--- src/rtl/cache_miss_engine.sv ---
// Line-transfer engine for a cache miss: optional dirty-victim write-back burst, then a line fill.
// Optional build macro CRITICAL_BEAT_FIRST_EN: fill starts at the missing beat and wraps.
module cache_miss_engine #(
  parameter  int ADDR_SIZE      = 32,
  parameter  int DATA_SIZE      = 32,
  parameter  int BLOCK_SIZE     = 6,
  parameter  int INDEX_SIZE     = 7,
  parameter  int WR_M_DATA_SIZE = 4,
  parameter  int TAG_SIZE       = ADDR_SIZE - BLOCK_SIZE - INDEX_SIZE,
  localparam int BEATS          = (1 << BLOCK_SIZE) / (WR_M_DATA_SIZE * DATA_SIZE / 8),
  localparam int BEAT_W         = (BEATS > 1) ? $clog2(BEATS) : 1
) (
  input  logic                                clk,
  input  logic                                rst_n,
  input  logic                                miss_valid,
  output logic                                miss_ready,
  input  logic [ADDR_SIZE-1:0]                miss_addr,
  input  logic                                miss_dirty,
  input  logic [TAG_SIZE-1:0]                 victim_tag,
  output logic                                busy,
  output logic                                fill_done,
  output logic                                arr_rd_en,
  output logic [BEAT_W-1:0]                   arr_rd_beat,
  input  logic [WR_M_DATA_SIZE*DATA_SIZE-1:0] arr_rd_data,
  output logic                                arr_wr_en,
  output logic [BEAT_W-1:0]                   arr_wr_beat,
  output logic [WR_M_DATA_SIZE*DATA_SIZE-1:0] arr_wr_data,
  output logic                                addr_valid_out,
  input  logic                                addr_ready,
  output logic [ADDR_SIZE-1:0]                addr_out_m,
  output logic                                rw_out,
  output logic                                valid_wb,
  input  logic                                ready_wb,
  output logic [WR_M_DATA_SIZE*DATA_SIZE-1:0] data_out_m,
  input  logic                                valid_ld,
  input  logic [WR_M_DATA_SIZE*DATA_SIZE-1:0] data_in_m,
  output logic                                ready_ld
);

  localparam int LINE_W      = WR_M_DATA_SIZE * DATA_SIZE;
  localparam int LINE_ADDR_W = ADDR_SIZE - BLOCK_SIZE;
  localparam int BEAT_LSB    = BLOCK_SIZE - $clog2(BEATS);

  generate
    if (BEATS < 1 || (BEATS & (BEATS - 1)) != 0) begin : g_bad_beats
      $error("cache_miss_engine: beats per line must be a power of two and at least 1");
    end
  endgenerate

  typedef enum logic [2:0] {
    IDLE, WB_ADDR, WB_RD, WB_DATA, LD_ADDR, LD_DATA, DONE
  } state_e;

  state_e                 state_q, state_d;
  logic [BEAT_W-1:0]      wb_cnt_q, wb_cnt_d;
  logic [BEAT_W-1:0]      ld_cnt_q, ld_cnt_d;
  logic                   rd_wait_q, rd_wait_d;
  logic [LINE_ADDR_W-1:0] line_q, line_d;
  logic [BEAT_W-1:0]      start_beat_q, start_beat_d;
  logic [ADDR_SIZE-1:0]   addr_q, addr_d;
  logic [LINE_W-1:0]      data_out_q, data_out_d;

  logic [BEAT_W-1:0]      start_beat_in;
  logic [ADDR_SIZE-1:0]   wb_addr;
  logic                   unused_offset;

`ifdef CRITICAL_BEAT_FIRST_EN
  assign start_beat_in = (BEATS > 1) ? miss_addr[BEAT_LSB +: BEAT_W] : '0;
`else
  assign start_beat_in = '0;
`endif

  // Byte offset below the beat field never reaches memory: bursts are beat-aligned.
  assign unused_offset = ^miss_addr[BLOCK_SIZE-1:0];

  assign wb_addr = {victim_tag, miss_addr[BLOCK_SIZE +: INDEX_SIZE], {BLOCK_SIZE{1'b0}}};

  function automatic logic [ADDR_SIZE-1:0] load_addr(input logic [LINE_ADDR_W-1:0] line,
                                                      input logic [BEAT_W-1:0]      sb);
    logic [ADDR_SIZE-1:0] a;
    a = {line, {BLOCK_SIZE{1'b0}}};
    if (BEATS > 1) a = a | (ADDR_SIZE'(sb) << BEAT_LSB);
    return a;
  endfunction

  // NOTE: every signal assigned here gets a default first, so no path leaves one unassigned (no latch).
  always_comb begin
    state_d      = state_q;
    wb_cnt_d     = wb_cnt_q;
    ld_cnt_d     = ld_cnt_q;
    rd_wait_d    = rd_wait_q;
    line_d       = line_q;
    start_beat_d = start_beat_q;
    addr_d       = addr_q;
    data_out_d   = data_out_q;

    unique case (state_q)
      IDLE: begin
        if (miss_valid) begin
          line_d       = miss_addr[ADDR_SIZE-1:BLOCK_SIZE];
          start_beat_d = start_beat_in;
          if (miss_dirty) begin
            state_d = WB_ADDR;
            addr_d  = wb_addr;
          end else begin
            state_d = LD_ADDR;
            addr_d  = load_addr(miss_addr[ADDR_SIZE-1:BLOCK_SIZE], start_beat_in);
          end
        end
      end
      WB_ADDR: begin
        if (addr_ready) begin
          state_d   = WB_RD;
          wb_cnt_d  = '0;
          rd_wait_d = 1'b0;
        end
      end
      WB_RD: begin
        // First cycle issues the array read, second cycle captures the returned beat.
        if (!rd_wait_q) begin
          rd_wait_d = 1'b1;
        end else begin
          rd_wait_d  = 1'b0;
          data_out_d = arr_rd_data;
          state_d    = WB_DATA;
        end
      end
      WB_DATA: begin
        if (ready_wb) begin
          if (wb_cnt_q == BEAT_W'(BEATS - 1)) begin
            state_d = LD_ADDR;
            addr_d  = load_addr(line_q, start_beat_q);
          end else begin
            wb_cnt_d = wb_cnt_q + BEAT_W'(1);
            state_d  = WB_RD;
          end
        end
      end
      LD_ADDR: begin
        if (addr_ready) begin
          state_d  = LD_DATA;
          ld_cnt_d = '0;
        end
      end
      LD_DATA: begin
        if (valid_ld) begin
          if (ld_cnt_q == BEAT_W'(BEATS - 1)) state_d = DONE;
          else                                ld_cnt_d = ld_cnt_q + BEAT_W'(1);
        end
      end
      DONE:    state_d = IDLE;
      default: state_d = IDLE;
    endcase
  end

  // NOTE: sequential state uses non-blocking assignments so all flops update together at the edge.
  always_ff @(posedge clk or negedge rst_n) begin
    if (!rst_n) begin
      state_q      <= IDLE;
      wb_cnt_q     <= '0;
      ld_cnt_q     <= '0;
      rd_wait_q    <= 1'b0;
      line_q       <= '0;
      start_beat_q <= '0;
      addr_q       <= '0;
      data_out_q   <= '0;
    end else begin
      state_q      <= state_d;
      wb_cnt_q     <= wb_cnt_d;
      ld_cnt_q     <= ld_cnt_d;
      rd_wait_q    <= rd_wait_d;
      line_q       <= line_d;
      start_beat_q <= start_beat_d;
      addr_q       <= addr_d;
      data_out_q   <= data_out_d;
    end
  end

  assign miss_ready     = (state_q == IDLE);
  assign busy           = (state_q != IDLE);
  assign fill_done      = (state_q == DONE);
  assign addr_valid_out = (state_q == WB_ADDR) || (state_q == LD_ADDR);
  assign rw_out         = (state_q == WB_ADDR);
  assign addr_out_m     = addr_q;
  assign valid_wb       = (state_q == WB_DATA);
  assign data_out_m     = data_out_q;
  assign arr_rd_en      = (state_q == WB_RD) && !rd_wait_q;
  assign arr_rd_beat    = wb_cnt_q;
  assign ready_ld       = (state_q == LD_DATA);
  assign arr_wr_en      = valid_ld && ready_ld;
  assign arr_wr_beat    = start_beat_q + ld_cnt_q;
  assign arr_wr_data    = data_in_m;

endmodule

--- config.mk ---
export PLATFORM = asap7
export DESIGN_NAME = cache_miss_engine
export DESIGN_NICKNAME = d
export VERILOG_FILES = /design/src/rtl/cache_miss_engine.sv
export SDC_FILE = /design/constraint.sdc
export NUM_CORES = 1
export LEC_CHECK = 0
export ABC_AREA = 1
export BUFFER_PORTS_ARGS = -buffer_cell BUFx4_ASAP7_75t_R
export CAP_MARGIN = 15
export CORE_AREA = 1 1 20.1 20.3
export CORNER = BC
export CTS_CLUSTER_DIAMETER = 20
export DETAILED_ROUTE_END_ITERATION = 12
export DIE_AREA = 0 0 21.1 21.3
export PLACE_DENSITY = 0.74
export SLEW_MARGIN = 10
export SYNTH_ARGS = -nofsm -noshare
export SYNTH_HDL_FRONTEND = slang
export SYNTH_SLANG_ARGS = --single-unit
--- constraint.sdc ---
# times in ps, capacitances in fF
create_clock -name clk -period 210 [get_ports clk]
set_input_delay 63 -clock clk [delete_from_list [all_inputs] [get_ports clk]]
set_output_delay 63 -clock clk [all_outputs]
set_load 2 [all_outputs]
==> results_tabular.tex, run 1 <==
\begin{tabular}{lr}
\hline
Metric & Value \\
\hline
\multicolumn{2}{l}{\textbf{Finish}} \\
\quad Synth-to-layout area growth & 37.9\% \\
\quad Most common cell after layout, fill and taps aside & BUFx4 \\
\quad Total Nets Final & 1859 \\
\quad Fraction of final layout cells sized beyond drive strength 1 & between 30 and 40\% \\
\quad Commonest cells after routing, fill and taps aside & BUFx4, AO21x1, DFFASRHQNx1, TIEHIx1, INVx1 \\
\quad Area of combinational cells with multiple inputs & 50.1 sq um \\
\quad Total of fill cells in the finished design & 1753 \\
\quad Antenna diodes & 0 \\
\quad Reg area & 71.3 sq um \\
\multicolumn{2}{l}{\textbf{Yosys}} \\
\quad Mean instance size in the synthesized netlist & 0.131 sq um \\
\quad Sequential area share after synthesis & 50.1\% \\
\quad Number of distinct standard cells referenced by the synthesized netlist & 24 \\
\quad Synth Register Bits & 188 \\
\quad Post-synthesis cell count & between 1000 and 1500 \\
\quad Synth warn & 1 \\
\quad Post-synthesis cell area & about 140 sq um \\
\multicolumn{2}{l}{\textbf{Timing}} \\
\quad Setup repair after global routing missed its margin & true \\
\quad Setup-failing EPs final & slightly below 50 \\
\quad Worst setup slack after layout & -43.5 ps \\
\quad Fmax & roughly 3900 MHz \\
\quad Maximum clock skew at final layout & 4.04 ps \\
\quad Final hold viol count & 0 \\
\quad Rel. slew slack & 65.4\% \\
\quad Time the worst path needs with I/O delays and setup & 254 ps \\
\quad Tcrit/Tclk final & 121\% \\
\quad Pin slew with the least headroom to its limit & 111 ps \\
\quad Number of max-slew violations in the final report & 0 \\
\multicolumn{2}{l}{\textbf{Global route}} \\
\quad Overflow left after global routing & 0 \\
\quad Overall Global Routing Usage & 9.58\% \\
\quad Number of global-route vias before repair & 10200 \\
\quad Largest net degree at the start of global routing & 54 \\
\quad First-pass GRT wire length & 5490 microns \\
\multicolumn{2}{l}{\textbf{Route}} \\
\quad Number of violations reported at the end of detailed-routing iteration 0 & roughly 260 \\
\quad DRT Wirelength & 3690 microns \\
\quad Via total after detailed routing & 11200 \\
\quad M4 Wirelength & 526 microns \\
\quad M2 Routed Length & 1230 microns \\
\quad Detailed Routing Iterations Pass 1 & 4 \\
\quad M3 Wirelength & approximately 1600 microns \\
\quad Antenna violation net count after detailed routing & 0 \\
\quad Vias per std cell & 6.60 \\
\quad Highest Signal Layer & M6 \\
\quad Post-DR wirelength/cell & 2.17 microns \\
\quad Remaining design rule violation count & 0 \\
\multicolumn{2}{l}{\textbf{Floorplan}} \\
\quad Initial Utilization & 38.9\% \\
\quad Die height & around 21 microns \\
\quad Core footprint & 365 sq um \\
\quad Std cell rows & 71 \\
\quad Die Width & between 20 and 25 microns \\
\quad Die outline area & 449 sq um \\
\quad Ports & 615 \\
\multicolumn{2}{l}{\textbf{Power}} \\
\quad Post-layout power & 0.00784 W \\
\quad Total power per unit cell area & 40000 mW/mm\^{}2 \\
\quad Highest ir drop seen on vdd & 11100 uV \\
\quad Standby leakage power & 103 nW \\
\multicolumn{2}{l}{\textbf{Clocking}} \\
\quad Clock-pin slew on the worst setup and hold paths & 13 ps \\
\quad Quantity of hold-fixing buffers added after cts & 0 \\
\quad CTS tree & built \\
\quad Clock sinks & 188 \\
\quad Cts bufs inserted & 17 \\
\quad Clock latency at the later pin of the worst-skew pair & $\sim$65 ps \\
\quad Worst-case clock buffer depth & 2 \\
\quad Clock root buffer master & BUFx4 \\
\quad CTS HTree Levels & 4 \\
\multicolumn{2}{l}{\textbf{Status}} \\
\quad Run status & finished with violations \\
\quad Violated checks & setup timing \\
\multicolumn{2}{l}{\textbf{Placement}} \\
\quad Sum of net half-perimeters after detailed placement & 2710 microns \\
\quad Placer Congestion & 0.561 \\
\quad Number of I/O port buffers & around 350 \\
\quad Place WS & between 2 and 2.5 ps \\
\multicolumn{2}{l}{\textbf{Flow run}} \\
\quad MaxCap Viol Count & 0 \\
\multicolumn{2}{l}{\textbf{Critical path}} \\
\quad CP Buf/Inv Count & 2 \\
\quad Setup slack, reg-to-reg & -11 ps \\
\quad Origin of the worst setup path & state\_q[0] \\
\quad Biggest cell delay along the critical path & 50 ps \\
\quad Critical path fanouts, max & 4 \\
\quad Critical path endpoint category & output pin \\
\quad Path depth of the worst reg2reg path & 10 \\
\quad RR Startpoint & state\_q[0] \\
\quad CP Depth & 5 \\
\quad Cell with the largest stage delay on the worst path & DFFASRHQNx1 \\
\quad Kind of cell adding the most delay to the critical path & flip-flops \\
\quad Arrival time reported for the critical path endpoint & between 150 and 200 ps \\
\quad Capturing instance or port of the critical path & addr\_valid\_out \\
\quad Req. time, crit path & 147 ps \\
\quad Reg-to-Reg End & addr\_out\_m[28] \\
\quad Type of element launching the critical path & flop \\
\quad Classification of the worst setup path & reg -> out \\
\quad Ordered cell list for the critical path & BUFx6f, NAND2x2, NOR2x1, AO21x1, BUFx4f \\
\multicolumn{2}{l}{\textbf{Hold path}} \\
\quad Worst hold-check path type & in -> async \\
\hline
\end{tabular}
==> worst register-to-register path: stages (launching register included) <==
cell and delay [ps]:
DFFASRHQNx1 50, BUFx6f 21, NAND2x2 12, NOR2x2 16
BUFx3 17, AND2x4 17, INVx2 7, OAI21x1 13
BUFx6f 19, BUFx12f 25, OAI21x1 11
==> flip-flops by register name (all words and copies together) (netlist names) <==
signal       flops
state_q          3
ld_cnt_q         2
rd_wait_q        1
arr_rd_beat      2
addr_out_m      26
line_q          26
data_out_m     128
==> synth_stat cells <==
master	instances	area share [%]
AND2x2	22	1.4
AND2x4	1	0.10
AND3x1	131	8.1
AO21x1	204	13
AOI21x1	1	0.082
BUFx2	171	8.8
BUFx3	23	1.4
BUFx4f	2	0.16
BUFx6f	3	0.31
DFFASRHQNx1	188	50
INVx1	171	5.3
INVx2	2	0.082
INVx3	1	0.051
NAND2x1	44	2.7
NAND2x2	2	0.21
NAND3x1	9	1.0
NOR2x1	64	3.9
NOR2x2	1	0.10
NOR3x1	5	0.56
OA21x2	3	0.22
OAI21x1	34	2.8
OR2x2	1	0.062
TIEHIx1	1	0.031
TIELOx1	1	0.031
==> per-layer routing <==
layer | track usage, % | up-vias
M1 | - | 4004
M5 | 3.97 | 102
M4 | 4.81 | 292
M3 | 17.2 | 926
M2 | 20.8 | 5901
M6 | 1.51 | 0
M7 | 0 | -
==> worst min path at each step <==
stage	from	slack, ps	to
after global routing	rst_n	3	data_out_m[21]
after detailed placement	addr_out_m[16]	38	addr_out_m[16]
after floorplan	addr_out_m[27]	37	addr_out_m[27]
after global placement	addr_out_m[27]	38	addr_out_m[27]
final	rst_n	7	data_out_m[21]
after CTS	rst_n	5	data_out_m[21]
==> layout make-up <==
cell class	instances	area share, %
clock buffer	26	2.37
tap	142	2.11
tie	194	4.33
clock inverter	6	0.401
sequential	188	36.3
timing repair buffer	448	24.9
multi-input combinational	522	25.5
inverter	174	3.97
==> report_power, final <==
group,internal [W],switching [W]
registers,0.00217,0.000285
clock network,0.000622,0.000509
logic,0.00222,0.00203
==> logic make-up after synthesis <==
logic type	Yosys count	share of synthesized area [%]
and+or+nand+nor	280	18.1
DFF	188	50.1
buffers and inverters	373	16.1
AOI/OAI and AO/OA	242	15.6
other	2	0.0615
==> stage by stage <==
step	hold slack (ps)	area, sq um	cells	utilization, %	setup TNS [ps]
5_1_grt	2.61	196	1700	53.7	-730
6_report	7.19	196	1700	53.7	-540
3_5_place_dp	38.1	181	1612	49.5	0
4_1_cts	4.85	189	1662	51.6	-356
3_3_place_gp	38.1	181	1612	49.5	0
2_1_floorplan	36.9	151	1277	-	0
==> what timing repair did <==
item,CTS,global route
gates cloned,3,6
endpoints found under the setup margin,25,117
gates resized for setup,32,63
setup buffers,15,33
pin swaps,3,21
Note: power is estimated with default switching activity, not from simulation.
==> run 2: changes to the inputs <==
--- a/config.mk
+++ b/config.mk
@@ -5,15 +5,14 @@
 export SDC_FILE = /design/constraint.sdc
 export NUM_CORES = 1
 export LEC_CHECK = 0
-export ABC_AREA = 1
 export BUFFER_PORTS_ARGS = -buffer_cell BUFx4_ASAP7_75t_R
 export CAP_MARGIN = 15
-export CORE_AREA = 1 1 20.1 20.3
+export CORE_AREA = 1 1 19.8 20
 export CORNER = BC
 export CTS_CLUSTER_DIAMETER = 20
 export DETAILED_ROUTE_END_ITERATION = 12
-export DIE_AREA = 0 0 21.1 21.3
-export PLACE_DENSITY = 0.74
+export DIE_AREA = 0 0 20.8 21
+export PLACE_DENSITY = 0.75
 export SLEW_MARGIN = 10
 export SYNTH_ARGS = -nofsm -noshare
 export SYNTH_HDL_FRONTEND = slang
==> results_tabular.tex, run 2 <==
\begin{tabular}{lr}
\hline
Metric & Value \\
\hline
\multicolumn{2}{l}{\textbf{Status}} \\
\quad Run status & finished with violations \\
\quad Violated checks & setup timing \\
\multicolumn{2}{l}{\textbf{Global route}} \\
\quad First-pass GRT wire length & 5330 microns (-3.0\%) \\
\quad Overall Global Routing Usage & 9.73\% (+0.16 points) \\
\quad Overflow left after global routing & 0 (unchanged) \\
\quad Number of global-route vias before repair & 9537 (-6.1\%) \\
\quad Largest net degree at the start of global routing & 57 (+5.6\%) \\
\multicolumn{2}{l}{\textbf{Timing}} \\
\quad Final hold viol count & 0 (unchanged) \\
\quad Number of max-slew violations in the final report & 0 (unchanged) \\
\quad Worst hold slack after final layout & 12.6 ps (+5.37 ps) \\
\quad Time the worst path needs with I/O delays and setup & 257 ps (+3.72 ps) \\
\quad Setup-failing EPs final & 160 (+230\%) \\
\quad Maximum clock skew at final layout & 4.22 ps (+0.177 ps) \\
\quad Pin slew with the least headroom to its limit & 82.7 ps (-28.0 ps) \\
\quad Worst setup slack after layout & -47.2 ps (-3.72 ps) \\
\quad Tcrit/Tclk final & 122\% (+1.8 points) \\
\quad Fmax & 3890 MHz (-1.4\%) \\
\quad Setup repair after global routing missed its margin & true \\
\quad Rel. slew slack & 74.1\% (+8.8 points) \\
\multicolumn{2}{l}{\textbf{Critical path}} \\
\quad Arrival time reported for the critical path endpoint & 194 ps (+4 ps) \\
\quad Critical path fanouts, max & 5 (+1) \\
\quad Cell with the largest stage delay on the worst path & DFFASRHQNx1 \\
\quad Biggest cell delay along the critical path & 48 ps (about the same) \\
\quad Classification of the worst setup path & reg -> out \\
\quad Req. time, crit path & 147 ps (about the same) \\
\quad Type of element launching the critical path & flop \\
\quad Ordered cell list for the critical path & INVx2, BUFx6f, OR4x1, INVx1, BUFx4f \\
\quad Critical path endpoint category & output pin \\
\multicolumn{2}{l}{\textbf{Clocking}} \\
\quad Clock latency at the later pin of the worst-skew pair & 66 ps (about the same) \\
\quad Worst-case clock buffer depth & 2 (unchanged) \\
\quad Clock sinks & 188 (unchanged) \\
\quad CTS HTree Levels & 4 (unchanged) \\
\quad Quantity of hold-fixing buffers added after cts & 0 (unchanged) \\
\quad CTS tree & built \\
\quad Clock root buffer master & BUFx4 \\
\quad Cts bufs inserted & 17 (unchanged) \\
\quad Clock-pin slew on the worst setup and hold paths & 14 ps (about the same) \\
\multicolumn{2}{l}{\textbf{Placement}} \\
\quad Placer Congestion & 0.572 (+1.9\%) \\
\quad Instance area after placement & 178 sq um (-1.8\%) \\
\quad Number of I/O port buffers & 346 (unchanged) \\
\quad Sum of net half-perimeters after detailed placement & 2770 microns (+2.3\%) \\
\multicolumn{2}{l}{\textbf{Finish}} \\
\quad Most common cell after layout, fill and taps aside & BUFx4 \\
\quad Area of combinational cells with multiple inputs & 49.1 sq um (-2.0\%) \\
\quad Core occupancy in the finished layout & 57.8\% (+4.1 points) \\
\quad Antenna diodes & 0 (unchanged) \\
\quad Total of fill cells in the finished design & 1617 (-7.8\%) \\
\quad Design area & 205 sq um (+4.3\%) \\
\quad Fraction of final layout cells sized beyond drive strength 1 & 41.5\% (+6.0 points) \\
\quad Commonest cells after routing, fill and taps aside & BUFx4, DFFASRHQNx1, TIEHIx1 \\
\quad Max reg flops & 128 (unchanged) \\
\quad Reg area & 71.3 sq um (unchanged) \\
\quad Synth-to-layout area growth & 48.2\% \\
\quad Total Nets Final & 1888 (+1.6\%) \\
\multicolumn{2}{l}{\textbf{Power}} \\
\quad Total power per unit cell area & 40900 mW/mm\^{}2 (+2.2\%) \\
\quad Standby leakage power & 114 nW (+10\%) \\
\quad Highest ir drop seen on vdd & 10400 uV (-6.3\%) \\
\multicolumn{2}{l}{\textbf{Yosys}} \\
\quad Synth area leaders & DFFASRHQNx1, NOR2x1, AO21x1 \\
\quad Area share of the leading cell type in the synthesized netlist & 51.6\% (+1.5 points) \\
\quad Mean instance size in the synthesized netlist & 0.132 sq um (+1.1\%) \\
\quad Sequential area share after synthesis & 51.6\% (+1.5 points) \\
\quad Cell with the most instances after synthesis & DFFASRHQNx1 \\
\quad Post-synthesis cell area & 138 sq um (-2.9\%) \\
\quad FFs w/ async S/R, synth & 100\% (unchanged) \\
\quad Post-synthesis cell count & 1042 (-4.0\%) \\
\quad Most frequent cells after synthesis & DFFASRHQNx1, INVx1, NOR2x1, AO21x1, BUFx2 \\
\quad Number of distinct standard cells referenced by the synthesized netlist & 28 (+17\%) \\
\quad Primary FF master, synth & DFFASRHQNx1 \\
\quad Synth Register Bits & 188 (unchanged) \\
\quad Most area-hungry cell type in the Yosys netlist & DFFASRHQNx1 \\
\quad Synth warn & 1 (unchanged) \\
\multicolumn{2}{l}{\textbf{Route}} \\
\quad Antenna violation net count after detailed routing & 0 (unchanged) \\
\quad M4 Wirelength & 613 microns (+17\%) \\
\quad DRT Wirelength & 3800 microns (+2.8\%) \\
\quad Post-DR wirelength/cell & 2.20 microns (+1.2\%) \\
\quad Via total after detailed routing & 11000 (-1.6\%) \\
\quad Detailed Routing Iterations Pass 1 & 3 (-1) \\
\quad M2 Routed Length & 1260 microns (+2.6\%) \\
\quad Remaining design rule violation count & 0 (unchanged) \\
\quad Vias per std cell & 6.39 (-3.2\%) \\
\quad M3 Wirelength & 1610 microns (-2.1\%) \\
\quad Number of violations reported at the end of detailed-routing iteration 0 & 200 (-23\%) \\
\multicolumn{2}{l}{\textbf{Hold path}} \\
\quad Worst hold-check path type & in -> async \\
\multicolumn{2}{l}{\textbf{Floorplan}} \\
\quad Core footprint & 354 sq um (-3.1\%) \\
\quad Die height & 21 microns (-1.4\%) \\
\quad Std cell rows & 70 (-1.4\%) \\
\quad Die Width & 20.8 microns (-1.4\%) \\
\quad Initial Utilization & 39.0\% (+0.077 points) \\
\quad Ports & 615 (unchanged) \\
\quad Die outline area & 437 sq um (-2.8\%) \\
\multicolumn{2}{l}{\textbf{Flow run}} \\
\quad MaxCap Viol Count & 0 (unchanged) \\
\hline
\end{tabular}
## run 2: cell types whose count changed after synthesis, moves of 5 or more
cell	delta
OAI21x1	-30
AOI21x1	+27
NOR2x1	+115
NAND3x1	-9
OR4x1	+5
BUFx3	-8
AND2x2	-15
NAND2x1	-11
AO21x1	-27
AND3x1	-125
INVx1	+10
OA211x2	+27
## run 2: layout make-up
class / instances / area share [%]
repair buffers: 506 / 28.1
inverters: 184 / 3.98
clock inverters: 14 / 1.15
tie cells: 194 / 4.15
well taps: 140 / 2.00
flip-flops and latches: 188 / 34.8
multi-input cells: 483 / 24.0
clock buffers: 18 / 1.76
## run 2: logic make-up after synthesis
kind of cell	after synthesis	synth area share, %
DFF	188	51.6
AOI/OAI and AO/OA	246	17.2
and+or+nand+nor	237	15.1
buffers and inverters	369	15.9
other	2	0.0634
## run 2: layer usage
metal / up-vias / GRT usage (%) / part of all wire [%]
M5: 134 / 2.75 / 5.1
M4: 281 / 5.14 / 16
M7: - / 0 / 0.026
M6: 12 / 2.87 / 2.7
M1: 3940 / - / -
M2: 5756 / 22.4 / 33
M3: 918 / 16.5 / 43
## run 2: metrics by stage
step           cells  setup TNS [ps]  total power (W)  setup slack, ps
2_1_floorplan   1234               0          0.00497             14.1
3_3_place_gp    1581               0          0.00630             11.3
3_5_place_dp    1581               0          0.00634             8.55
4_1_cts         1634            -583          0.00761            -49.3
5_1_grt         1727           -3752          0.00861            -55.5
6_report        1727           -2541          0.00836            -47.2
## run 2: path summary, 6_finish.rpt
check	startpoint	cells past startpoint	endpoint	slack (ps)
max	state_q[2]	5	arr_rd_en	-47
min	rst_n	1	data_out_m[106]	13
max reg2reg	state_q[1]	9	data_out_m[24]	-23
min reg2reg	addr_out_m[9]	2	addr_out_m[9]	49
max in group asynchronous	rst_n	2	data_out_m[35]	126
min in group clk	arr_rd_data[53]	2	data_out_m[53]	13
## run 2: report_power, final
part           internal [W]  leakage, nW  total [W]  switching, W
registers           0.00220         21.3    0.00272      0.000518
clock network      0.000538         4.65    0.00112      0.000578
logic               0.00265         87.6    0.00453       0.00188
## run 2: critical path, delay by kind of cell, from the launching register on
| kind | cells | cell delay (ps) |
|---|---|---|
| buffers and inverters | 4 | 53 |
| and+or+nand+nor | 1 | 27 |
| DFF | 1 | 48 |
## run 2: what timing repair did
action                     4_1_cts  5_1_grt
setup buffers                   22       71
gates resized for setup         29      180
setup endpoints to repair       20      213
cloned                           0       22
pin swaps                        6       41
==> run 3: changes to the inputs <==
--- a/config.mk
+++ b/config.mk
@@ -7,12 +7,12 @@
 export LEC_CHECK = 0
 export BUFFER_PORTS_ARGS = -buffer_cell BUFx4_ASAP7_75t_R
 export CAP_MARGIN = 15
-export CORE_AREA = 1 1 19.8 20
+export CORE_ASPECT_RATIO = 1.2
+export CORE_MARGIN = 1
+export CORE_UTILIZATION = 30
 export CORNER = BC
 export CTS_CLUSTER_DIAMETER = 20
 export DETAILED_ROUTE_END_ITERATION = 12
-export DIE_AREA = 0 0 20.8 21
-export PLACE_DENSITY = 0.75
 export SLEW_MARGIN = 10
 export SYNTH_ARGS = -nofsm -noshare
 export SYNTH_HDL_FRONTEND = slang
==> results_tabular.tex, run 3 (same netlist as run 2, synthesis figures left out) <==
\begin{tabular}{lr}
\hline
Metric & Value \\
\hline
\multicolumn{2}{l}{\textbf{Placement}} \\
\quad Placer Congestion & 0.551 (-3.6\%) \\
\quad Instance area after placement & 178 sq um (+0.49\%) \\
\quad Sum of net half-perimeters after detailed placement & 2720 microns (-2.0\%) \\
\quad Number of I/O port buffers & 346 (unchanged) \\
\multicolumn{2}{l}{\textbf{Route}} \\
\quad M4 Wirelength & 543 microns (-11\%) \\
\quad Number of violations reported at the end of detailed-routing iteration 0 & 184 (-8.0\%) \\
\quad M2 Routed Length & 1320 microns (+4.2\%) \\
\quad Detailed Routing Iterations Pass 1 & 4 (+1) \\
\quad M3 Wirelength & 1500 microns (-7.2\%) \\
\quad Remaining design rule violation count & 0 (unchanged) \\
\quad Via total after detailed routing & 10400 (-5.9\%) \\
\quad Antenna violation net count after detailed routing & 0 (unchanged) \\
\quad Post-DR wirelength/cell & 2.15 microns (-2.2\%) \\
\quad Vias per std cell & 6.13 (-4.1\%) \\
\quad DRT Wirelength & 3640 microns (-4.0\%) \\
\multicolumn{2}{l}{\textbf{Finish}} \\
\quad Fraction of final layout cells sized beyond drive strength 1 & 37.4\% (-4.1 points) \\
\quad Most common cell after layout, fill and taps aside & BUFx4 \\
\quad Commonest cells after routing, fill and taps aside & BUFx4, DFFASRHQNx1, TIEHIx1 \\
\quad Synth-to-layout area growth & 45.2\% \\
\quad Antenna diodes & 0 (unchanged) \\
\quad Core occupancy in the finished layout & 44.2\% (-14 points) \\
\quad Max reg flops & 128 (unchanged) \\
\quad Total Nets Final & 1824 (-3.4\%) \\
\quad Design area & 200 sq um (-2.0\%) \\
\quad Total of fill cells in the finished design & 2244 (+39\%) \\
\multicolumn{2}{l}{\textbf{Critical path}} \\
\quad Critical path fanouts, max & 8 (+3) \\
\quad Classification of the worst setup path & reg -> out \\
\quad Cell with the largest stage delay on the worst path & DFFASRHQNx1 \\
\quad Arrival time reported for the critical path endpoint & 190 ps (-4 ps) \\
\quad Kind of cell adding the most delay to the critical path & flip-flops \\
\quad CP Buf/Inv Count & 2 (-2) \\
\quad Req. time, crit path & 147 ps (about the same) \\
\quad Ordered cell list for the critical path & BUFx6f, NAND2x2, NOR2x1, AO21x1, BUFx4f \\
\quad Type of element launching the critical path & flop \\
\quad Critical path endpoint category & output pin \\
\quad Biggest cell delay along the critical path & 53 ps (+4 ps) \\
\multicolumn{2}{l}{\textbf{Floorplan}} \\
\quad Initial Utilization & 30.4\% (-8.6 points) \\
\quad Std cell rows & 86 (+23\%) \\
\quad Die height & 25.5 microns (+21\%) \\
\quad Die Width & 21.6 microns (+3.8\%) \\
\quad Ports & 615 (unchanged) \\
\quad Core footprint & 454 sq um (+28\%) \\
\quad Die outline area & 550 sq um (+26\%) \\
\multicolumn{2}{l}{\textbf{Clocking}} \\
\quad Clock sinks & 188 (unchanged) \\
\quad Clock-pin slew on the worst setup and hold paths & 14 ps (about the same) \\
\quad Clock latency at the later pin of the worst-skew pair & 63 ps (-3 ps) \\
\quad Worst-case clock buffer depth & 2 (unchanged) \\
\quad CTS tree & built \\
\quad CTS HTree Levels & 4 (unchanged) \\
\quad Quantity of hold-fixing buffers added after cts & 0 (unchanged) \\
\quad Clock root buffer master & BUFx8 \\
\quad Cts bufs inserted & 17 (unchanged) \\
\multicolumn{2}{l}{\textbf{Hold path}} \\
\quad Worst hold-check path type & in -> async \\
\multicolumn{2}{l}{\textbf{Timing}} \\
\quad Post-Route Setup TNS & -2485 ps (+56.3 ps) \\
\quad Tcrit/Tclk final & 120\% (-2.1 points) \\
\quad Worst hold slack after final layout & 14.6 ps (+2.04 ps) \\
\quad Fmax & 3950 MHz (+1.7\%) \\
\quad Final hold viol count & 0 (unchanged) \\
\quad Setup-failing EPs final & 137 (-14\%) \\
\quad Rel. slew slack & 72.4\% (-1.8 points) \\
\quad Time the worst path needs with I/O delays and setup & 253 ps (-4.38 ps) \\
\quad Setup repair after global routing missed its margin & true \\
\quad Maximum clock skew at final layout & 6.07 ps (+1.86 ps) \\
\quad Pin slew with the least headroom to its limit & 88.4 ps (+5.68 ps) \\
\quad Worst setup slack after layout & -42.9 ps (+4.38 ps) \\
\quad Number of max-slew violations in the final report & 0 (unchanged) \\
\multicolumn{2}{l}{\textbf{Global route}} \\
\quad First-pass GRT wire length & 5210 microns (-2.2\%) \\
\quad Largest net degree at the start of global routing & 41 (-28\%) \\
\quad Number of global-route vias before repair & 9368 (-1.8\%) \\
\quad Overflow left after global routing & 0 (unchanged) \\
\quad Overall Global Routing Usage & 7.57\% (-2.2 points) \\
\multicolumn{2}{l}{\textbf{Status}} \\
\quad Run status & finished with violations \\
\quad Violated checks & setup timing \\
\multicolumn{2}{l}{\textbf{Power}} \\
\quad Post-layout power & 0.00826 W (-1.2\%) \\
\quad Total power per unit cell area & 41200 mW/mm\^{}2 (+0.87\%) \\
\quad Standby leakage power & 109 nW (-3.8\%) \\
\quad Highest ir drop seen on vdd & 9250 uV (-11\%) \\
\multicolumn{2}{l}{\textbf{Flow run}} \\
\quad MaxCap Viol Count & 0 (unchanged) \\
\hline
\end{tabular}
==> run 3: changes by cell type in the layout (fill, tap and decap cells not counted), sizes merged <==
cell and change:
INV -2, CKINVDC +2, BUF -64
==> run 3: report_power, final <==
group          total, W  internal, W  switching, W
combinational   0.00406      0.00235       0.00171
sequential      0.00275      0.00220      0.000545
clock           0.00145     0.000816      0.000632
==> run 3: layout make-up <==
class | instances | area [sq um] | area share, %
well taps | 172 | 5.02 | 2.50
repair buffers | 442 | 51.6 | 25.8
inverters | 184 | 8.14 | 4.06
tie cells | 194 | 8.49 | 4.23
multi-input cells | 483 | 47.6 | 23.8
clock inverters | 14 | 2.73 | 1.36
flip-flops and latches | 188 | 71.3 | 35.6
clock buffers | 18 | 5.54 | 2.76
==> run 3: per-layer routing <==
| layer | global-route usage [%] | part of all wire, % |
|---|---|---|
| M4 | 4.62 | 15 |
| M2 | 16.8 | 36 |
| M5 | 3.06 | 6.3 |
| M6 | 1.25 | 1.5 |
| M3 | 12.7 | 41 |
| M7 | 0 | 0 |
==> run 3: worst paths after layout <==
check,startpoint,to,slack [ps],cells past startpoint
worst max register to register,state_q[1],data_out_m[77],-27,10
worst min register to register,addr_out_m[7],addr_out_m[7],39,1
worst min-delay path,rst_n,data_out_m[21],15,1
worst max-delay path,state_q[1],addr_valid_out,-43,5
max in group asynchronous,rst_n,data_out_m[25],131,2
min in group clk,arr_rd_data[105],data_out_m[105],16,2
==> run 3: metrics by stage <==
| stage | std cells | worst slack (ps) |
|---|---|---|
| after floorplan | 1234 | 14.1 |
| after global placement | 1613 | 9.93 |
| after detailed placement | 1613 | 8.02 |
| after CTS | 1654 | -46.8 |
| after global routing | 1695 | -48.9 |
| final | 1695 | -42.9 |
==> run 3: repair_timing <==
item / 4_1_cts / 5_1_grt
setup buffers: 9 / 26
resized for setup: 18 / 163
cloned: 0 / 19
pin swaps: 3 / 45
endpoints found under the setup margin: 13 / 154
